[config.mk]
export PLATFORM = asap7
export DESIGN_NAME = tc77_responder_flat
export DESIGN_NICKNAME = d
export VERILOG_FILES = /design/src/rtl/tc77_responder_if.sv /design/src/rtl/tc77_responder.sv /design/src/flat_wrapper.sv
export SDC_FILE = /design/constraint.sdc
export NUM_CORES = 1
export LEC_CHECK = 0
export BUFFER_PORTS_ARGS = -buffer_cell BUFx2_ASAP7_75t_R
export CORE_ASPECT_RATIO = 1.2
export CORE_UTILIZATION = 40
export CORNER = BC
export CTS_CLUSTER_DIAMETER = 30
export CTS_CLUSTER_SIZE = 10
export DETAILED_ROUTE_END_ITERATION = 8
export PLACE_DENSITY = 0.57
export SLEW_MARGIN = 40
export SYNTH_ARGS = -nofsm -noshare
export SYNTH_HDL_FRONTEND = slang
export SYNTH_SLANG_ARGS = --single-unit
export TNS_END_PERCENT = 5
[constraint.sdc]
# times in ps, capacitances in fF
create_clock -name MCLK -period 280 [get_ports MCLK]
set_input_delay 28 -clock MCLK [delete_from_list [all_inputs] [get_ports MCLK]]
set_output_delay 28 -clock MCLK [all_outputs]
set_load 1 [all_outputs]
[src/rtl/tc77_responder_if.sv]
// tc77_responder_if: the 3-wire nCS/SCK/SIO temperature bus between the tempsense
// master and the TC77 emulator. SIO is split into pad input, output and enable;
// the top level merges them into one tristate pin.
interface tc77_responder_if;
   logic nCS;
   logic SCK;
   logic SIO_I;
   logic SIO_O;
   logic SIO_OE;

   modport master (
      output nCS,
      output SCK,
      output SIO_I,
      input  SIO_O,
      input  SIO_OE
   );

   modport slave (
      input  nCS,
      input  SCK,
      input  SIO_I,
      output SIO_O,
      output SIO_OE
   );
endinterface

[src/rtl/tc77_responder.sv]
// tc77_responder: synthesizable TC77 emulator (sensor end of the nCS/SCK/SIO bus).
// Keeps a 13-bit temperature register refreshed from TEMP_IN every CONV_CYCLES
// MCLK cycles while awake, shifts a snapshotted 16-bit frame out MSB-first on SCK
// falls, then takes a 16-bit config word on SCK rises (FFFF = shutdown, 0000 = wake).
// Optional feature macro: TC77_XACT_CNT_EN adds XACT_CNT, a saturating count of
// completed 16-bit read phases.
module tc77_responder #(
   parameter logic [23:0] CONV_CYCLES = 24'd1000,
   parameter logic [15:0] MFR_ID      = 16'h5400
) (
   input  logic               MCLK,
   input  logic               nRESET,
   input  logic signed [12:0] TEMP_IN,
   tc77_responder_if.slave    bus,
   output logic               SHDN,
   output logic               CONV_DONE
`ifdef TC77_XACT_CNT_EN
   ,
   output logic [15:0]        XACT_CNT
`endif
);

   localparam logic [1:0] ST_IDLE  = 2'd0;
   localparam logic [1:0] ST_READ  = 2'd1;
   localparam logic [1:0] ST_WRITE = 2'd2;
   localparam logic [1:0] ST_DONE  = 2'd3;

   logic               ncs_p0, ncs_p1, ncs_p2;
   logic               sck_p0, sck_p1, sck_p2;
   logic               sio_p0, sio_p1;
   logic               ncs_fall, ncs_rise, sck_fall, sck_rise;

   logic [1:0]         state;
   logic [3:0]         bitcnt;
   logic [14:0]        tx_sr;
   logic [14:0]        cfg_sr;
   logic [15:0]        cfg_word;
   logic [15:0]        frame_word;
   logic               cfg_last, cfg_wake, cfg_sleep;

   logic [23:0]        conv_cnt;
   logic signed [12:0] temp_reg;
   logic               sio_o_q, sio_oe_q, shdn_q, conv_done_q;

   // Bus control lines: two-flop synchronizer plus a history flop for edge detection.
   // nCS resets to its idle-high level so leaving reset never looks like a select.
   always_ff @(posedge MCLK) begin
      if (!nRESET) begin
         ncs_p0 <= 1'b1;
         ncs_p1 <= 1'b1;
         ncs_p2 <= 1'b1;
         sck_p0 <= 1'b0;
         sck_p1 <= 1'b0;
         sck_p2 <= 1'b0;
      end else begin
         ncs_p0 <= bus.nCS;
         ncs_p1 <= ncs_p0;
         ncs_p2 <= ncs_p1;
         sck_p0 <= bus.SCK;
         sck_p1 <= sck_p0;
         sck_p2 <= sck_p1;
      end
   end

   // SIO data synchronizer, aligned with the SCK chain so a rise sees settled data
   always_ff @(posedge MCLK) begin
      sio_p0 <= bus.SIO_I;
      sio_p1 <= sio_p0;
   end

   // Edge decode, frame selection and config decode at the last write bit
   always_comb begin
      ncs_fall   = ncs_p2 & ~ncs_p1;
      ncs_rise   = ~ncs_p2 & ncs_p1;
      sck_fall   = ~ncs_p1 & sck_p2 & ~sck_p1;
      sck_rise   = ~ncs_p1 & ~sck_p2 & sck_p1;
      frame_word = shdn_q ? MFR_ID : {temp_reg, conv_done_q, 2'b00};
      cfg_word   = {cfg_sr, sio_p1};
      cfg_last   = (state == ST_WRITE) && sck_rise && (bitcnt == 4'd15);
      cfg_wake   = cfg_last && (cfg_word == 16'h0000);
      cfg_sleep  = cfg_last && (cfg_word == 16'hFFFF);
   end

   // Bus transaction FSM: snapshot and shift out on SCK falls, then collect config on rises
   always_ff @(posedge MCLK) begin
      if (!nRESET) begin
         state    <= ST_IDLE;
         bitcnt   <= 4'd0;
         sio_o_q  <= 1'b0;
         sio_oe_q <= 1'b0;
      end else if (ncs_rise) begin
         state    <= ST_IDLE;
         sio_oe_q <= 1'b0;
      end else begin
         case (state)
            ST_IDLE: begin
               if (ncs_fall) begin
                  tx_sr    <= frame_word[14:0];
                  sio_o_q  <= frame_word[15];
                  sio_oe_q <= 1'b1;
                  bitcnt   <= 4'd0;
                  state    <= ST_READ;
               end
            end
            ST_READ: begin
               if (sck_fall) begin
                  if (bitcnt == 4'd15) begin
                     sio_oe_q <= 1'b0;
                     bitcnt   <= 4'd0;
                     state    <= ST_WRITE;
                  end else begin
                     bitcnt  <= bitcnt + 4'd1;
                     sio_o_q <= tx_sr[14];
                     tx_sr   <= {tx_sr[13:0], 1'b0};
                  end
               end
            end
            ST_WRITE: begin
               if (sck_rise) begin
                  cfg_sr <= cfg_word[14:0];
                  if (bitcnt == 4'd15) begin
                     bitcnt <= 4'd0;
                     state  <= ST_DONE;
                  end else begin
                     bitcnt <= bitcnt + 4'd1;
                  end
               end
            end
            default: begin
               sio_oe_q <= 1'b0;
            end
         endcase
      end
   end

   // Conversion timing and shutdown/wake handling; wake overrides a same-cycle conversion flag
   always_ff @(posedge MCLK) begin
      if (!nRESET) begin
         conv_cnt    <= 24'd0;
         temp_reg    <= 13'sd0;
         conv_done_q <= 1'b0;
         shdn_q      <= 1'b0;
      end else begin
         if (!shdn_q) begin
            if (conv_cnt == CONV_CYCLES - 24'd1) begin
               temp_reg    <= TEMP_IN;
               conv_done_q <= 1'b1;
               conv_cnt    <= 24'd0;
            end else begin
               conv_cnt <= conv_cnt + 24'd1;
            end
         end
         if (cfg_wake) begin
            shdn_q      <= 1'b0;
            conv_done_q <= 1'b0;
            conv_cnt    <= 24'd0;
         end else if (cfg_sleep) begin
            shdn_q <= 1'b1;
         end
      end
   end

`ifdef TC77_XACT_CNT_EN
   logic        read_done;
   logic [15:0] xact_cnt;

   assign read_done = (state == ST_READ) && sck_fall && (bitcnt == 4'd15) && !ncs_rise;

   // Count completed 16-bit read phases, holding at full scale
   always_ff @(posedge MCLK) begin
      if (!nRESET) begin
         xact_cnt <= 16'd0;
      end else if (read_done && (xact_cnt != 16'hFFFF)) begin
         xact_cnt <= xact_cnt + 16'd1;
      end
   end

   assign XACT_CNT = xact_cnt;
`endif

   assign bus.SIO_O  = sio_o_q;
   assign bus.SIO_OE = sio_oe_q;
   assign SHDN       = shdn_q;
   assign CONV_DONE  = conv_done_q;

endmodule
[src/flat_wrapper.sv]
// flat-port wrapper written by rule: the top's interface ports become plain ports
module tc77_responder_flat 
#(
   parameter logic [23:0] CONV_CYCLES = 24'd1000,
   parameter logic [15:0] MFR_ID      = 16'h5400
)
  (MCLK, nRESET, TEMP_IN, SHDN, CONV_DONE, bus_nCS, bus_SCK, bus_SIO_I, bus_SIO_O, bus_SIO_OE);
  tc77_responder_if bus_i ();
  input  logic MCLK;
  input  logic nRESET;
  input  logic signed [12:0] TEMP_IN;
  output logic SHDN;
  output logic CONV_DONE;
  input wire logic [$bits(bus_i.nCS)-1:0] bus_nCS;
  input wire logic [$bits(bus_i.SCK)-1:0] bus_SCK;
  input wire logic [$bits(bus_i.SIO_I)-1:0] bus_SIO_I;
  output wire logic [$bits(bus_i.SIO_O)-1:0] bus_SIO_O;
  output wire logic [$bits(bus_i.SIO_OE)-1:0] bus_SIO_OE;
  assign bus_i.nCS = bus_nCS;
  assign bus_i.SCK = bus_SCK;
  assign bus_i.SIO_I = bus_SIO_I;
  assign bus_SIO_O = bus_i.SIO_O;
  assign bus_SIO_OE = bus_i.SIO_OE;
  tc77_responder #(.CONV_CYCLES(CONV_CYCLES), .MFR_ID(MFR_ID)) u_core (.MCLK(MCLK), .nRESET(nRESET), .TEMP_IN(TEMP_IN), .bus(bus_i), .SHDN(SHDN), .CONV_DONE(CONV_DONE));
endmodule
# [After elaboration in Yosys (flattened, before gate mapping)]
# Cells that the tools add are included.
[word_totals] ff_bits=85 output_inout_bits=4 word_cells=87
[classes] add_sub_neg=2 n_eq_ne=11 mux=25 bitwise_logic=14 reduce_logical=17
[op_table] op="15-bit two-way mux" n=3
[op_table] op="15-bit case mux with 2 select lines" n=1
[op_table] op="24-bit by 1-bit adder with 24-bit output (second input constant)" n=1
[op_table] op="24-bit by 10-bit == test with 1-bit output (second input constant)" n=1
[op_table] op="24-bit two-way mux" n=1
[op_table] op="16-bit == test (second input constant)" n=1
[op_table] op="16-bit logical NOT" n=1
[op_table] op="16-bit two-way mux" n=1
[op_table] op="4-bit two-way mux" n=4
[op_table] op="4-bit case mux with 3 select lines" n=1
[op_table] op="6-bit AND reduction" n=2
[op_table] op="2-bit two-way mux" n=5
[op_table] op="5-bit AND reduction" n=2
[op_table] op="2-bit by 1-bit inequality test with 1-bit output (second input constant)" n=4
[op_table] op="1-bit NOT" n=8
[op_table] op="4-bit AND reduction" n=2
[op_table] op="1-bit AND" n=6
[op_table] op="1-bit two-way mux" n=6
[op_table] op="2-bit case mux with 3 select lines" n=1
[op_table] op="4-bit by 1-bit adder with 4-bit output (second input constant)" n=1
[op_table] op="4-bit == test (second input constant)" n=1
[op_table] op="1-bit logical AND" n=4
[op_table] op="2-bit inequality test (second input constant)" n=2
[op_table] op="2-bit OR reduction" n=2
[op_table] op="8 further kinds" n=8

# [Depth between registers and ports, before layout]
# Gate-level depths: netlist of run 1.
[logic_depth] depth_word=7 mapped_depth=7 ltp_nobuf=5

# [Worst setup path after synthesis of run 1]
# Ideal clock, no wire load.
[synth_timing] path_type="register to register" startpoint="register u_core.conv_cnt[6]" endpoint="register u_core.conv_cnt[21]" arrival_time_ps=201.8 setup_slack_ps=63.3 stages_incl_launch_ff=6 synth_period_minus_slack_ps=216.7 cell_sequence="DFFHQNx1 -> OR4x2 -> OR5x1 -> OR5x1 -> XOR2x2 -> AND2x4"
[synth_between] elab_chain_cells=2
[synth_rtl] element="start, declared" line="tc77_responder.sv:41" source="logic [23:0] conv_cnt;"
[synth_rtl] element="start signal, assigned" line="tc77_responder.sv:150" source="conv_cnt <= conv_cnt + 24'd1;"
[synth_rtl] element="24-bit by 1-bit adder with 24-bit output or 24-bit by 10-bit == test with 1-bit output (tied branches)" line="tc77_responder.sv:150, tc77_responder.sv:145"
[synth_rtl] element="24-bit two-way mux *" line="tc77_responder.sv:145" source="if (conv_cnt == CONV_CYCLES - 24'd1) begin"
# Mark *: on every way between the ends. The rest lies on a longest branch, timed or not.
# A chain may end at the register's enable or synchronous reset.

# [Worst setup path after layout of run 1]
[layout_timing] startpoint="register u_core.bitcnt[1]" endpoint="register u_core.conv_cnt[6]"
[layout_between] elab_chain_cells=4
[layout_rtl] element="start, declared" line="tc77_responder.sv:34" source="logic [3:0] bitcnt;"
[layout_rtl] element="start signal, assigned" line="tc77_responder.sv:112" source="bitcnt <= bitcnt + 4'd1;"
[layout_rtl] element="start signal, assigned" line="tc77_responder.sv:125" source="bitcnt <= bitcnt + 4'd1;"
[layout_rtl] element="4-bit == test" line="tc77_responder.sv:79" source="cfg_last = (state == ST_WRITE) && sck_rise && (bitcnt == 4'd15);"
[layout_rtl] element="1-bit logical AND" line="tc77_responder.sv:79"
[layout_rtl] element="1-bit logical AND" line="tc77_responder.sv:80" source="cfg_wake = cfg_last && (cfg_word == 16'h0000);"
[layout_rtl] element="2-bit OR reduction (no source line)"
# No other way between the ends.

==> summary.txt, run 1 <==
Outcome
  – Outcome: finished clean

STA
  – RSZ-0062 raised after global routing: false
  – Clk_skew: 3.29 ps
  – Pins over their slew limit: 0
  – Worst slew margin: 77.4%
  – Final setup fails: 0
  – Final period utilization: 80.1%
  – Setup TNS: 0 ps
  – Tmin final: 224 ps
  – F_max: ~4500 MHz
  – Final hold vios: 0
  – Worst slew pin tran: between 70 and 80 ps

Clocking
  – Worst-path clk slew: 20 ps
  – Clk Latency, worst-skew pair: 48 ps
  – Setup bufs post-CTS: 0
  – CTS Root Cell: BUFx4
  – CTS tree: built
  – CTS H-tree lvls: 3
  – Total CTS buffers: 9
  – Resize count post-CTS: 0
  – CTS max path bufs: 2
  – CTS sink count: 83

Route
  – Drt first pass iters: 3
  – Drt drc: 0
  – Routed WL: 887 um
  – Drt first-iter violations: 75
  – M2 Wirelength: 388 um
  – Average wire per standard cell: 1.69 um
  – Antenna Nets Post-Route: 0
  – Vias per Instance: 6.57
  – DR vias: 3456
  – M3 WL: about 440 um
  – M4 WL: ~38 um

Worst setup path
  – Kind of critical path: reg -> reg
  – R2R setup slack: 56 ps
  – Largest fanout on the critical path: 22
  – Worst Path Arrival: 270 ps
  – Critical Path End Type: flip-flop
  – Reg2reg end: u_core.conv_cnt[6]$_SDFFE_PP0N_
  – Critical R2R Launch: u_core.bitcnt[1]$_SDFFE_PN0P_
  – Worst r2r path cells: 5
  – Required time of the worst setup path: 326 ps
  – Critical Path Source Type: flip-flop

Run
  – Max Cap Violations: 0

Pwr
  – Worst IR Drop VDD: 4.98 mV
  – PD cells: 13900 nW/um^2
  – LEAKAGE: 38.0 nW

Layout
  – Regs by FF count: u_core.conv_cnt x24, u_core.cfg_sr x15
  – Largest Register: u_core.conv_cnt
  – Most frequent cells in the layout: DFFHQNx1 (83), NAND2x1 (43), BUFx2 (42)
  – Layout overhead on the synthesized area: 11.0%
  – Fin cells: between 500 and 600
  – Storage cell area: 24.2 um^2
  – Nets: 445
  – Footprint of the multi-input gates: 27.9 um^2
  – Filler cells: 667
  – Most common cell after layout, fill and taps aside: DFFHQNx1
  – Diode count: 0
  – Max reg flops: 24
  – Layout cell share with drive strength beyond 1: 36.1%

Synth
  – Top cells by area, synth: DFFHQNx1 (44%), NAND2x1 (6.9%), AND2x2 (5.4%)
  – Distinct cells, synth: 29
  – Sequential-to-total area share from yosys stat: 44.2%
  – Mapped Area: 54.7 um^2
  – Post-synth top area share: 44.2%
  – Mapped Nets: between 400 and 500
  – Yosys reg bits: 83
  – Avg Synthesized Cell Area: roughly 0.14 um^2
  – Synthesis warning total: 1
  – Cell count after synthesis: between 300 and 400
  – Largest area contributor in the netlist: DFFHQNx1

Global route
  – Global-route wire length before repair: between 1000 and 1500 um
  – Total gr overflow: 0
  – Pin count of the biggest net entering global routing: 26
  – Vias in the first global route: ~3300
  – Global Route Usage Sum: under 10%

Die
  – Ports: 22
  – Die Footprint: 188 um^2
  – Core Region: 135 um^2
  – Initial Utilization: roughly two fifths
  – Die Height: 14.8 um
  – # rows: 47
  – Die W: about 13 um

Worst hold path
  – Hold Crit Class: in -> reg
  – Hold Crit Endpoint: u_core.ncs_p0$_SDFF_PN1_
  – Hold depth: 2
  – Worst hold path startpoint: nRESET

Place
  – GP Congestion: 0.516
  – Number of port buffers: 21
  – Post-detail-place hpwl: 608 um
  – Placed instance count: 490
## layout make-up
| type | instances | area share, % |
|---|---|---|
| Sequential cell | 83 | 39.8 |
| Clock inverter | 3 | 0.408 |
| Multi-Input combinational cell | 268 | 45.9 |
| Inverter | 19 | 1.42 |
| Tap cell | 94 | 4.51 |
| Clock buffer | 13 | 2.21 |
| Timing Repair Buffer | 46 | 5.74 |
## per-layer routing
layer / track usage, % / vias up / share of wire [%]
M6: 0 / 0 / 0
M1: - / 1442 / -
M4: 1.70 / 21 / 4.3
M2: 13.6 / 1891 / 44
M3: 11.9 / 102 / 49
M5: 2.71 / 0 / 2.8
M7: 0 / - / 0
## critical path, cell delays in order, from the launching register on
cell and delay (ps):
DFFHQNx1 50, OR4x1 39, OR5x1 42, OA31x2 40, AND2x2 31, AND2x2 17
## metrics by stage
step	power (mW)	area, um^2	utilization, %	hold slack, ps	setup WS (ps)
CTS	0.848	60.7	45.0	5.08	55.7
floorplan	0.571	54.7	-	18.8	63.3
global placement	0.581	57.7	42.7	28.4	55.7
finish	0.842	60.7	45.0	4.00	55.8
detailed placement	0.582	57.7	42.7	28.9	54.4
global route	0.864	60.7	45.0	3.39	48.4
## power by group
part / switching [mW] / leakage (nW) / internal [mW]
Combinational: 0.0314 / 24.1 / 0.0439
Sequential: 0.0199 / 12.8 / 0.475
Clock: 0.157 / 1.17 / 0.114
## cells in the mapped netlist
master and number:
AND2x2 34, AND2x4 1, AND3x1 24, AND3x2 1
AND4x1 12, AO21x1 4, AOI211x1 3, AOI21x1 18
BUFx2 16, BUFx3 4, BUFx6f 2, DFFHQNx1 83
INVx1 18, INVx3 1, NAND2x1 43, NOR2x1 5
NOR3x1 3, OA211x2 15, OA21x2 16, OA31x2 3
OAI21x1 20, OR2x2 6, OR3x1 20, OR3x2 1
OR4x1 14, OR4x2 3, OR5x1 9, XNOR2x2 3
XOR2x2 10
## repair_timing
action	4_1_cts	5_1_grt
hold buffers	20	0
hold endpoints to repair	16	0
setup endpoints to repair	0	0
## cells by family after synthesis
group           synth area share (%)
simple gates                    30.0
xor+xnor                        3.81
flops                           44.2
compound gates                  17.1
buf+inv                         4.87
## worst max path at each step
| stage | start | to | slack (ps) | cells past startpoint |
|---|---|---|---|---|
| 4_1_cts | u_core.bitcnt[1]$_SDFFE_PN0P_ | u_core.conv_cnt[6]$_SDFFE_PP0N_ | 56 | 5 |
| 3_3_place_gp | u_core.conv_cnt[6]$_SDFFE_PP0N_ | u_core.conv_cnt[21]$_SDFFE_PP0N_ | 56 | 5 |
| 2_1_floorplan | u_core.conv_cnt[6]$_SDFFE_PP0N_ | u_core.conv_cnt[21]$_SDFFE_PP0N_ | 63 | 5 |
| 5_1_grt | u_core.bitcnt[0]$_SDFFE_PN0P_ | u_core.conv_cnt[6]$_SDFFE_PP0N_ | 48 | 5 |
| 6_report | u_core.bitcnt[1]$_SDFFE_PN0P_ | u_core.conv_cnt[6]$_SDFFE_PP0N_ | 56 | 5 |
| 3_5_place_dp | u_core.conv_cnt[6]$_SDFFE_PP0N_ | u_core.conv_cnt[10]$_SDFFE_PP0N_ | 54 | 5 |
Power figures use the tool's default switching activity.
==> inputs of run 2 (changes only) <==
--- a/config.mk
+++ b/config.mk
@@ -5,6 +5,7 @@
 export SDC_FILE = /design/constraint.sdc
 export NUM_CORES = 1
 export LEC_CHECK = 0
+export ABC_AREA = 1
 export BUFFER_PORTS_ARGS = -buffer_cell BUFx2_ASAP7_75t_R
 export CORE_ASPECT_RATIO = 1.2
 export CORE_UTILIZATION = 40
==> constraint.sdc (replaced) <==
# times in ps, capacitances in fF
create_clock -name MCLK -period 235 [get_ports MCLK]
set_input_delay 23.5 -clock MCLK [delete_from_list [all_inputs] [get_ports MCLK]]
set_output_delay 23.5 -clock MCLK [all_outputs]
set_load 1 [all_outputs]
==> run 2 against run 1 <==
  * Fmax up 9.3%
  * Area after synthesis is 31% higher
  * Largest cell class unchanged
  * Critical path type unchanged
  * First-iteration DRC count shrank 36%
==> summary.txt, run 2 <==
Outcome
  – Outcome: finished clean

Clocking
  – Total CTS buffers: 9 (unchanged)
  – CTS sink count: 83 (unchanged)
  – CTS max path bufs: 2 (unchanged)
  – Resize count post-CTS: 0 (unchanged)
  – CTS Root Cell: BUFx4
  – Hold buffers post-CTS: 34 (+70%)
  – Clk Latency, worst-skew pair: 49 ps (about the same)
  – CTS tree: built
  – CTS H-tree lvls: 3 (unchanged)
  – Worst-path clk slew: 20 ps (about the same)
  – Setup bufs post-CTS: 0 (unchanged)

Worst setup path
  – Critical Path End Type: flip-flop
  – Critical path launch point: u_core.state[1]$_SDFFE_PP0P_
  – Cell breakdown of the critical path: INVx3 -> NOR2x2 -> OAI21x1 -> AND2x4 -> AO21x1 -> NAND2x1
  – Reg2reg end: u_core.tx_sr[3]$_DFFE_PP_
  – End of the critical path: u_core.tx_sr[3]$_DFFE_PP_
  – Critical R2R Launch: u_core.state[1]$_SDFFE_PP0P_
  – Worst r2r path cells: 6 (+1)
  – Kind of critical path: reg -> reg
  – Largest fanout on the critical path: 26 (+18%)
  – Required time of the worst setup path: 275 ps (-51 ps)
  – Crit path max-delay cell type: DFFHQNx1
  – Levels on crit path: 6 (+1)
  – R2R setup slack: 30 ps (-26 ps)
  – Critical Path Source Type: flip-flop
  – Critical path's largest stage delay: 66 ps (+15 ps)
  – Largest delay contributor family on the critical path: flip-flops
  – Worst Path Buf+Inv: 1 (+1)
  – Worst Path Arrival: 245 ps (-26 ps)

Layout
  – Fin cells: 725 (+38%)
  – Diode count: 0 (unchanged)
  – Most common cell after layout, fill and taps aside: NAND2x1
  – Max reg flops: 24 (unchanged)
  – Regs by FF count: u_core.conv_cnt x24, u_core.cfg_sr x15
  – Largest Register: u_core.conv_cnt
  – Most frequent cells in the layout: NAND2x1 (107), NOR2x1 (95), DFFHQNx1 (83)
  – Layout cell share with drive strength beyond 1: 26.0% (-10 points)
  – Nets: 632 (+42%)
  – Final Util: 46.0% (+0.98 points)
  – Layout overhead on the synthesized area: 11.7%

Route
  – Antenna Nets Post-Route: 0 (unchanged)
  – Average wire per standard cell: 1.53 um (-9.1%)
  – Drt drc: 0 (unchanged)
  – Drt first-iter violations: 48 (-36%)
  – DR vias: 4313 (+25%)
  – Routed WL: 1110 um (+25%)
  – Drt first pass iters: 3 (unchanged)
  – Vias per Instance: 5.95 (-9.5%)

Pwr
  – Flop pwr share: 44.1% (-15 points)
  – Internal power: 0.920 mW (+45%)
  – Sw Pwr: 0.530 mW (+150%)
  – LEAKAGE: 47.6 nW (+25%)
  – Clock power frac: 25.8% (-6.4 points)
  – PD cells: 18100 nW/um^2 (+31%)
  – Comb pwr share: 30.1% (+21 points)
  – Worst IR Drop VDD: 4.51 mV (-9.5%)
  – PnR Total Power: 1.45 mW (+72%)
  – Switching portion of total power: 36.5% (+12 points)

Synth
  – Largest area contributor in the netlist: DFFHQNx1
  – Synthesis warning total: 1 (unchanged)
  – Mapped Nets: 572 (+40%)
  – Avg Synthesized Cell Area: 0.129 um^2 (-7.5%)
  – Cell count after synthesis: 554 (+41%)
  – Commonest cells post-synth: NAND2x1 (107), NOR2x1 (95), DFFHQNx1 (83), INVx1 (38), OAI21x1 (31)
  – Mapped Area: 71.6 um^2 (+31%)
  – Top cells by area, synth: DFFHQNx1 (34%), NAND2x1 (13%), NOR2x1 (12%)
  – Asr flop ratio synth: 0% (unchanged)
  – Top_reg_cell synth: DFFHQNx1
  – Yosys reg bits: 83 (unchanged)
  – Top-count cell post-synth: NAND2x1
  – Sequential-to-total area share from yosys stat: 33.8% (-10 points)
  – Post-synth top area share: 33.8% (-10 points)
  – Distinct cells, synth: 30 (+3.4%)

STA
  – Final hold vios: 0 (unchanged)
  – Worst slew pin tran: 68.6 ps (-3.63 ps)
  – Worst slew margin: 78.6% (+1.1 points)
  – F_max: 4880 MHz (+9.3%)
  – Setup TNS: 0 ps (unchanged)
  – Tmin final: 205 ps (-19.1 ps)
  – Clk_skew: 3.30 ps (+0.0137 ps)
  – Pins over their slew limit: 0 (unchanged)
  – Hold Slack: 4.49 ps (+0.487 ps)
  – RSZ-0062 raised after global routing: false
  – Final setup fails: 0 (unchanged)
  – Final period utilization: 87.3% (+7.2 points)

Place
  – Placed instance count: 674 (+38%)
  – Number of port buffers: 21 (unchanged)
  – Post-detail-place hpwl: 833 um (+37%)
  – GP Congestion: 0.535 (+3.8%)

Run
  – Max Cap Violations: 0 (unchanged)

Die
  – Core Region: 174 um^2 (+29%)
  – Initial Utilization: 41.2% (+0.62 points)
  – Die W: 14.2 um (+12%)
  – # rows: 53 (+13%)
  – Die Height: 16.7 um (+12%)
  – Die Footprint: 237 um^2 (+26%)
  – Ports: 22 (unchanged)

Worst hold path
  – Hold Crit Class: in -> reg
  – Worst hold path startpoint: nRESET

Global route
  – Total gr overflow: 0 (unchanged)
  – Global Route Usage Sum: 6.12% (-0.011 points)
  – Vias in the first global route: 4275 (+29%)
  – Global-route wire length before repair: 1870 um (+26%)
  – Pin count of the biggest net entering global routing: 31 (+19%)
[run 2: cell types whose count changed after synthesis, sizes merged, moves of 21 or more]
cell / delta
OR3: -21
NOR2: +115
NAND3: +27
AND2: -26
NAND2: +74
AO21: +27
INV: +26
[run 2: final cells by class]
class	count	area (um^2)
multi-input cells	399	42.5
well taps	106	3.09
inverters	45	2.10
flip-flops and latches	83	24.2
clock buffers	11	1.47
clock inverters	5	0.394
repair buffers	76	6.12
fillers	891	93.9
[run 2: per-layer routing]
layer	track usage, %	vias to the layer above	wire [um]
M2	12.6	2320	436
M6	0	0	0
M4	1.66	25	43
M7	0	-	0
M5	1.80	0	26
M3	13.4	97	605
M1	-	1871	-
[run 2: logic make-up after synthesis]
| family | after synthesis | synth area share, % |
|---|---|---|
| simple gates | 302 | 44.1 |
| compound gates | 91 | 14.0 |
| flops | 83 | 33.8 |
| buf+inv | 72 | 6.74 |
| xor+xnor | 6 | 1.34 |
[run 2: how the worst min path moves through the flow]
stage	endpoint	slack (ps)	depth (start not counted)
5_1_grt	u_core.ncs_p2$_SDFF_PN1_	3	4
3_3_place_gp	u_core.sio_p0$_DFF_P_	25	1
3_5_place_dp	u_core.sio_p0$_DFF_P_	25	1
6_report	u_core.ncs_p2$_SDFF_PN1_	4	4
2_1_floorplan	u_core.sio_p0$_DFF_P_	14	0
4_1_cts	u_core.temp_reg[1]$_SDFFE_PN0P_	1	4
[run 2: power by group through the flow]
stage	sequential, mW	combinational, mW	clock [mW]
after floorplan	0.651	0.405	0
after global placement	0.661	0.424	0
after detailed placement	0.661	0.427	0
after CTS	0.639	0.440	0.379
after global routing	0.642	0.457	0.394
final	0.639	0.437	0.374
[run 2: stage by stage]
step	worst slack, ps	instance area, um^2
after CTS	29.7	79.9
after detailed placement	28.3	75.5
after global placement	31.0	75.5
final	29.9	79.9
after floorplan	42.8	71.6
after global routing	18.4	79.9
[run 2: tightest hold or removal path, stage by stage]
cell	delay [ps]
BUFx2	10
BUFx2	14
BUFx2	13
NAND2x1	5
==> inputs of run 3 (changes only) <==
--- a/config.mk
+++ b/config.mk
@@ -7,7 +7,6 @@
 export LEC_CHECK = 0
 export ABC_AREA = 1
 export BUFFER_PORTS_ARGS = -buffer_cell BUFx2_ASAP7_75t_R
-export CORE_ASPECT_RATIO = 1.2
 export CORE_UTILIZATION = 40
 export CORNER = BC
 export CTS_CLUSTER_DIAMETER = 30
==> run 3 against run 2 <==
  * Sequential share of layout area grew 0.28 points
  * Clock power grew 2%
  * Via count grew 1.2%
  * Utilization shrank 1.1 points
  * First-iteration DRC count grew 23%
  * Total power grew 0.84%
  * Flip-flop and latch count is the same
==> summary.txt, run 3 (synthesis results as in run 2) <==
Outcome
  – Outcome: finished clean

Place
  – GP Congestion: 0.522 (-2.4%)
  – Number of port buffers: 21 (unchanged)
  – Post-detail-place hpwl: 816 um (-2.0%)

Layout
  – Diode count: 0 (unchanged)
  – Most frequent cells in the layout: NAND2x1 (107), NOR2x1 (95), DFFHQNx1 (83)
  – Final Util: 44.9% (-1.1 points)
  – Layout cell share with drive strength beyond 1: 25.2% (-0.85 points)
  – Largest Register: u_core.conv_cnt
  – Max reg flops: 24 (unchanged)
  – Nets: 627 (-0.79%)
  – Regs by FF count: u_core.conv_cnt x24, u_core.cfg_sr x15
  – Most common cell after layout, fill and taps aside: NAND2x1
  – Layout overhead on the synthesized area: 10.7%

Die
  – Die W: 15.4 um (+8.2%)
  – Die Height: 15.4 um (-7.7%)
  – Die Footprint: 236 um^2 (about the same)
  – Ports: 22 (unchanged)
  – # rows: 49 (-7.5%)
  – Initial Utilization: 40.6% (-0.61 points)
  – Core Region: 176 um^2 (+1.5%)

Worst setup path
  – Required time of the worst setup path: 274 ps (about the same)
  – Largest fanout on the critical path: 26 (unchanged)
  – Critical Path Source Type: flip-flop
  – Worst Path Arrival: 250 ps (+5 ps)
  – Kind of critical path: reg -> reg
  – Critical Path End Type: flip-flop

Worst hold path
  – Hold Crit Class: in -> reg

STA
  – Final setup fails: 0 (unchanged)
  – Final hold vios: 0 (unchanged)
  – Worst slew margin: 70.2% (-8.4 points)
  – Setup TNS: 0 ps (unchanged)
  – Worst slew pin tran: 95.3 ps (+26.8 ps)
  – Final period utilization: 89.8% (+2.6 points)
  – Tmin final: 211 ps (+6.02 ps)
  – Clk_skew: 2.58 ps (-0.720 ps)
  – F_max: 4740 MHz (-2.9%)
  – Pins over their slew limit: 0 (unchanged)
  – RSZ-0062 raised after global routing: false

Route
  – M2 Wirelength: 485 um (+11%)
  – M4 WL: 49 um (+14%)
  – Drt first pass iters: 3 (unchanged)
  – Drt first-iter violations: 59 (+23%)
  – Vias per Instance: 6.15 (+3.4%)
  – Routed WL: 1110 um (about the same)
  – Antenna Nets Post-Route: 0 (unchanged)
  – Average wire per standard cell: 1.56 um (+2.0%)
  – Drt drc: 0 (unchanged)
  – M3 WL: 542 um (-10%)
  – DR vias: 4366 (+1.2%)

Pwr
  – LEAKAGE: 46.8 nW (-1.7%)
  – Flop pwr share: 43.8% (-0.3 points)
  – Switching portion of total power: 34.8% (-1.8 points)
  – Sw Pwr: 0.508 mW (-4.1%)
  – Comb pwr share: 30.2% (about the same)
  – Clock power frac: 26.0% (+0.2 points)
  – PnR Total Power: 1.46 mW (+0.84%)
  – Worst IR Drop VDD: 7.71 mV (+71%)
  – PD cells: 18500 nW/um^2 (+1.8%)
  – Internal power: 0.953 mW (+3.7%)

Global route
  – Global Route Usage Sum: 6.17% (+0.055 points)
  – Pin count of the biggest net entering global routing: 31 (unchanged)
  – Total gr overflow: 0 (unchanged)
  – Vias in the first global route: 4238 (-0.87%)
  – Global-route wire length before repair: 1870 um (+0.11%)

Clocking
  – Setup bufs post-CTS: 0 (unchanged)
  – Clk Latency, worst-skew pair: 48 ps (about the same)
  – Worst-path clk slew: 18 ps (-2 ps)
  – Total CTS buffers: 9 (unchanged)
  – CTS sink count: 83 (unchanged)
  – Hold buffers post-CTS: 28 (-18%)
  – CTS tree: built
  – CTS max path bufs: 2 (unchanged)
  – CTS H-tree lvls: 3 (unchanged)
  – Resize count post-CTS: 0 (unchanged)
  – CTS Root Cell: BUFx4

Run
  – Max Cap Violations: 0 (unchanged)
## run 3: area by class of cell
cell class                      count  area (um^2)
Clock buffer                       14         1.90
Fill cell                         862         97.3
Timing Repair Buffer               71         5.60
Inverter                           45         2.10
Sequential cell                    83         24.2
Multi-Input combinational cell    399         42.5
Tap cell                           98         2.86
## run 3: critical path, cell delays in order (launching register included)
cell and delay [ps]:
DFFHQNx1 65, INVx3 11, NOR2x2 19, OAI21x1 27, AND2x4 35, AO21x1 25
NAND2x1 8
## run 3: final timing paths
| path | from | to | slack (ps) | cells after the start |
|---|---|---|---|---|
| min reg2reg | u_core.sio_p0$_DFF_P_ | u_core.sio_p1$_DFF_P_ | 29 | 1 |
| min | nRESET | u_core.temp_reg[1]$_SDFFE_PN0P_ | 1 | 3 |
| max | u_core.state[1]$_SDFFE_PP0P_ | u_core.tx_sr[2]$_SDFFCE_PP0P_ | 24 | 6 |
| max reg2reg | u_core.state[1]$_SDFFE_PP0P_ | u_core.tx_sr[2]$_SDFFCE_PP0P_ | 24 | 6 |
## run 3: power by group through the flow
stage	Clock, mW	Sequential (mW)	Combinational (mW)
final	0.381	0.640	0.441
after global routing	0.406	0.641	0.460
after CTS	0.390	0.640	0.442
after detailed placement	0	0.661	0.431
after global placement	0	0.661	0.427
after floorplan	0	0.651	0.405
## run 3: metrics by stage
stage / hold WS, ps / setup slack, ps / instances / instance area, um^2
after floorplan: 14.3 / 42.8 / 554 / 71.6
after global placement: 25.3 / 26.0 / 663 / 74.9
after detailed placement: 25.3 / 24.8 / 663 / 74.9
after CTS: 0.0415 / 27.0 / 705 / 78.8
after global routing: 1.08 / 19.6 / 710 / 79.2
final: 1.43 / 23.9 / 710 / 79.2
## run 3: per-layer routing
metal	GRT usage [%]	vias to the layer above	part of all wire (%)
M3	12.1	88	49
M4	1.98	23	4.4
M2	14.1	2396	44
M7	0	-	0
M5	1.90	0	3.0
M1	-	1859	-
M6	0	0	0
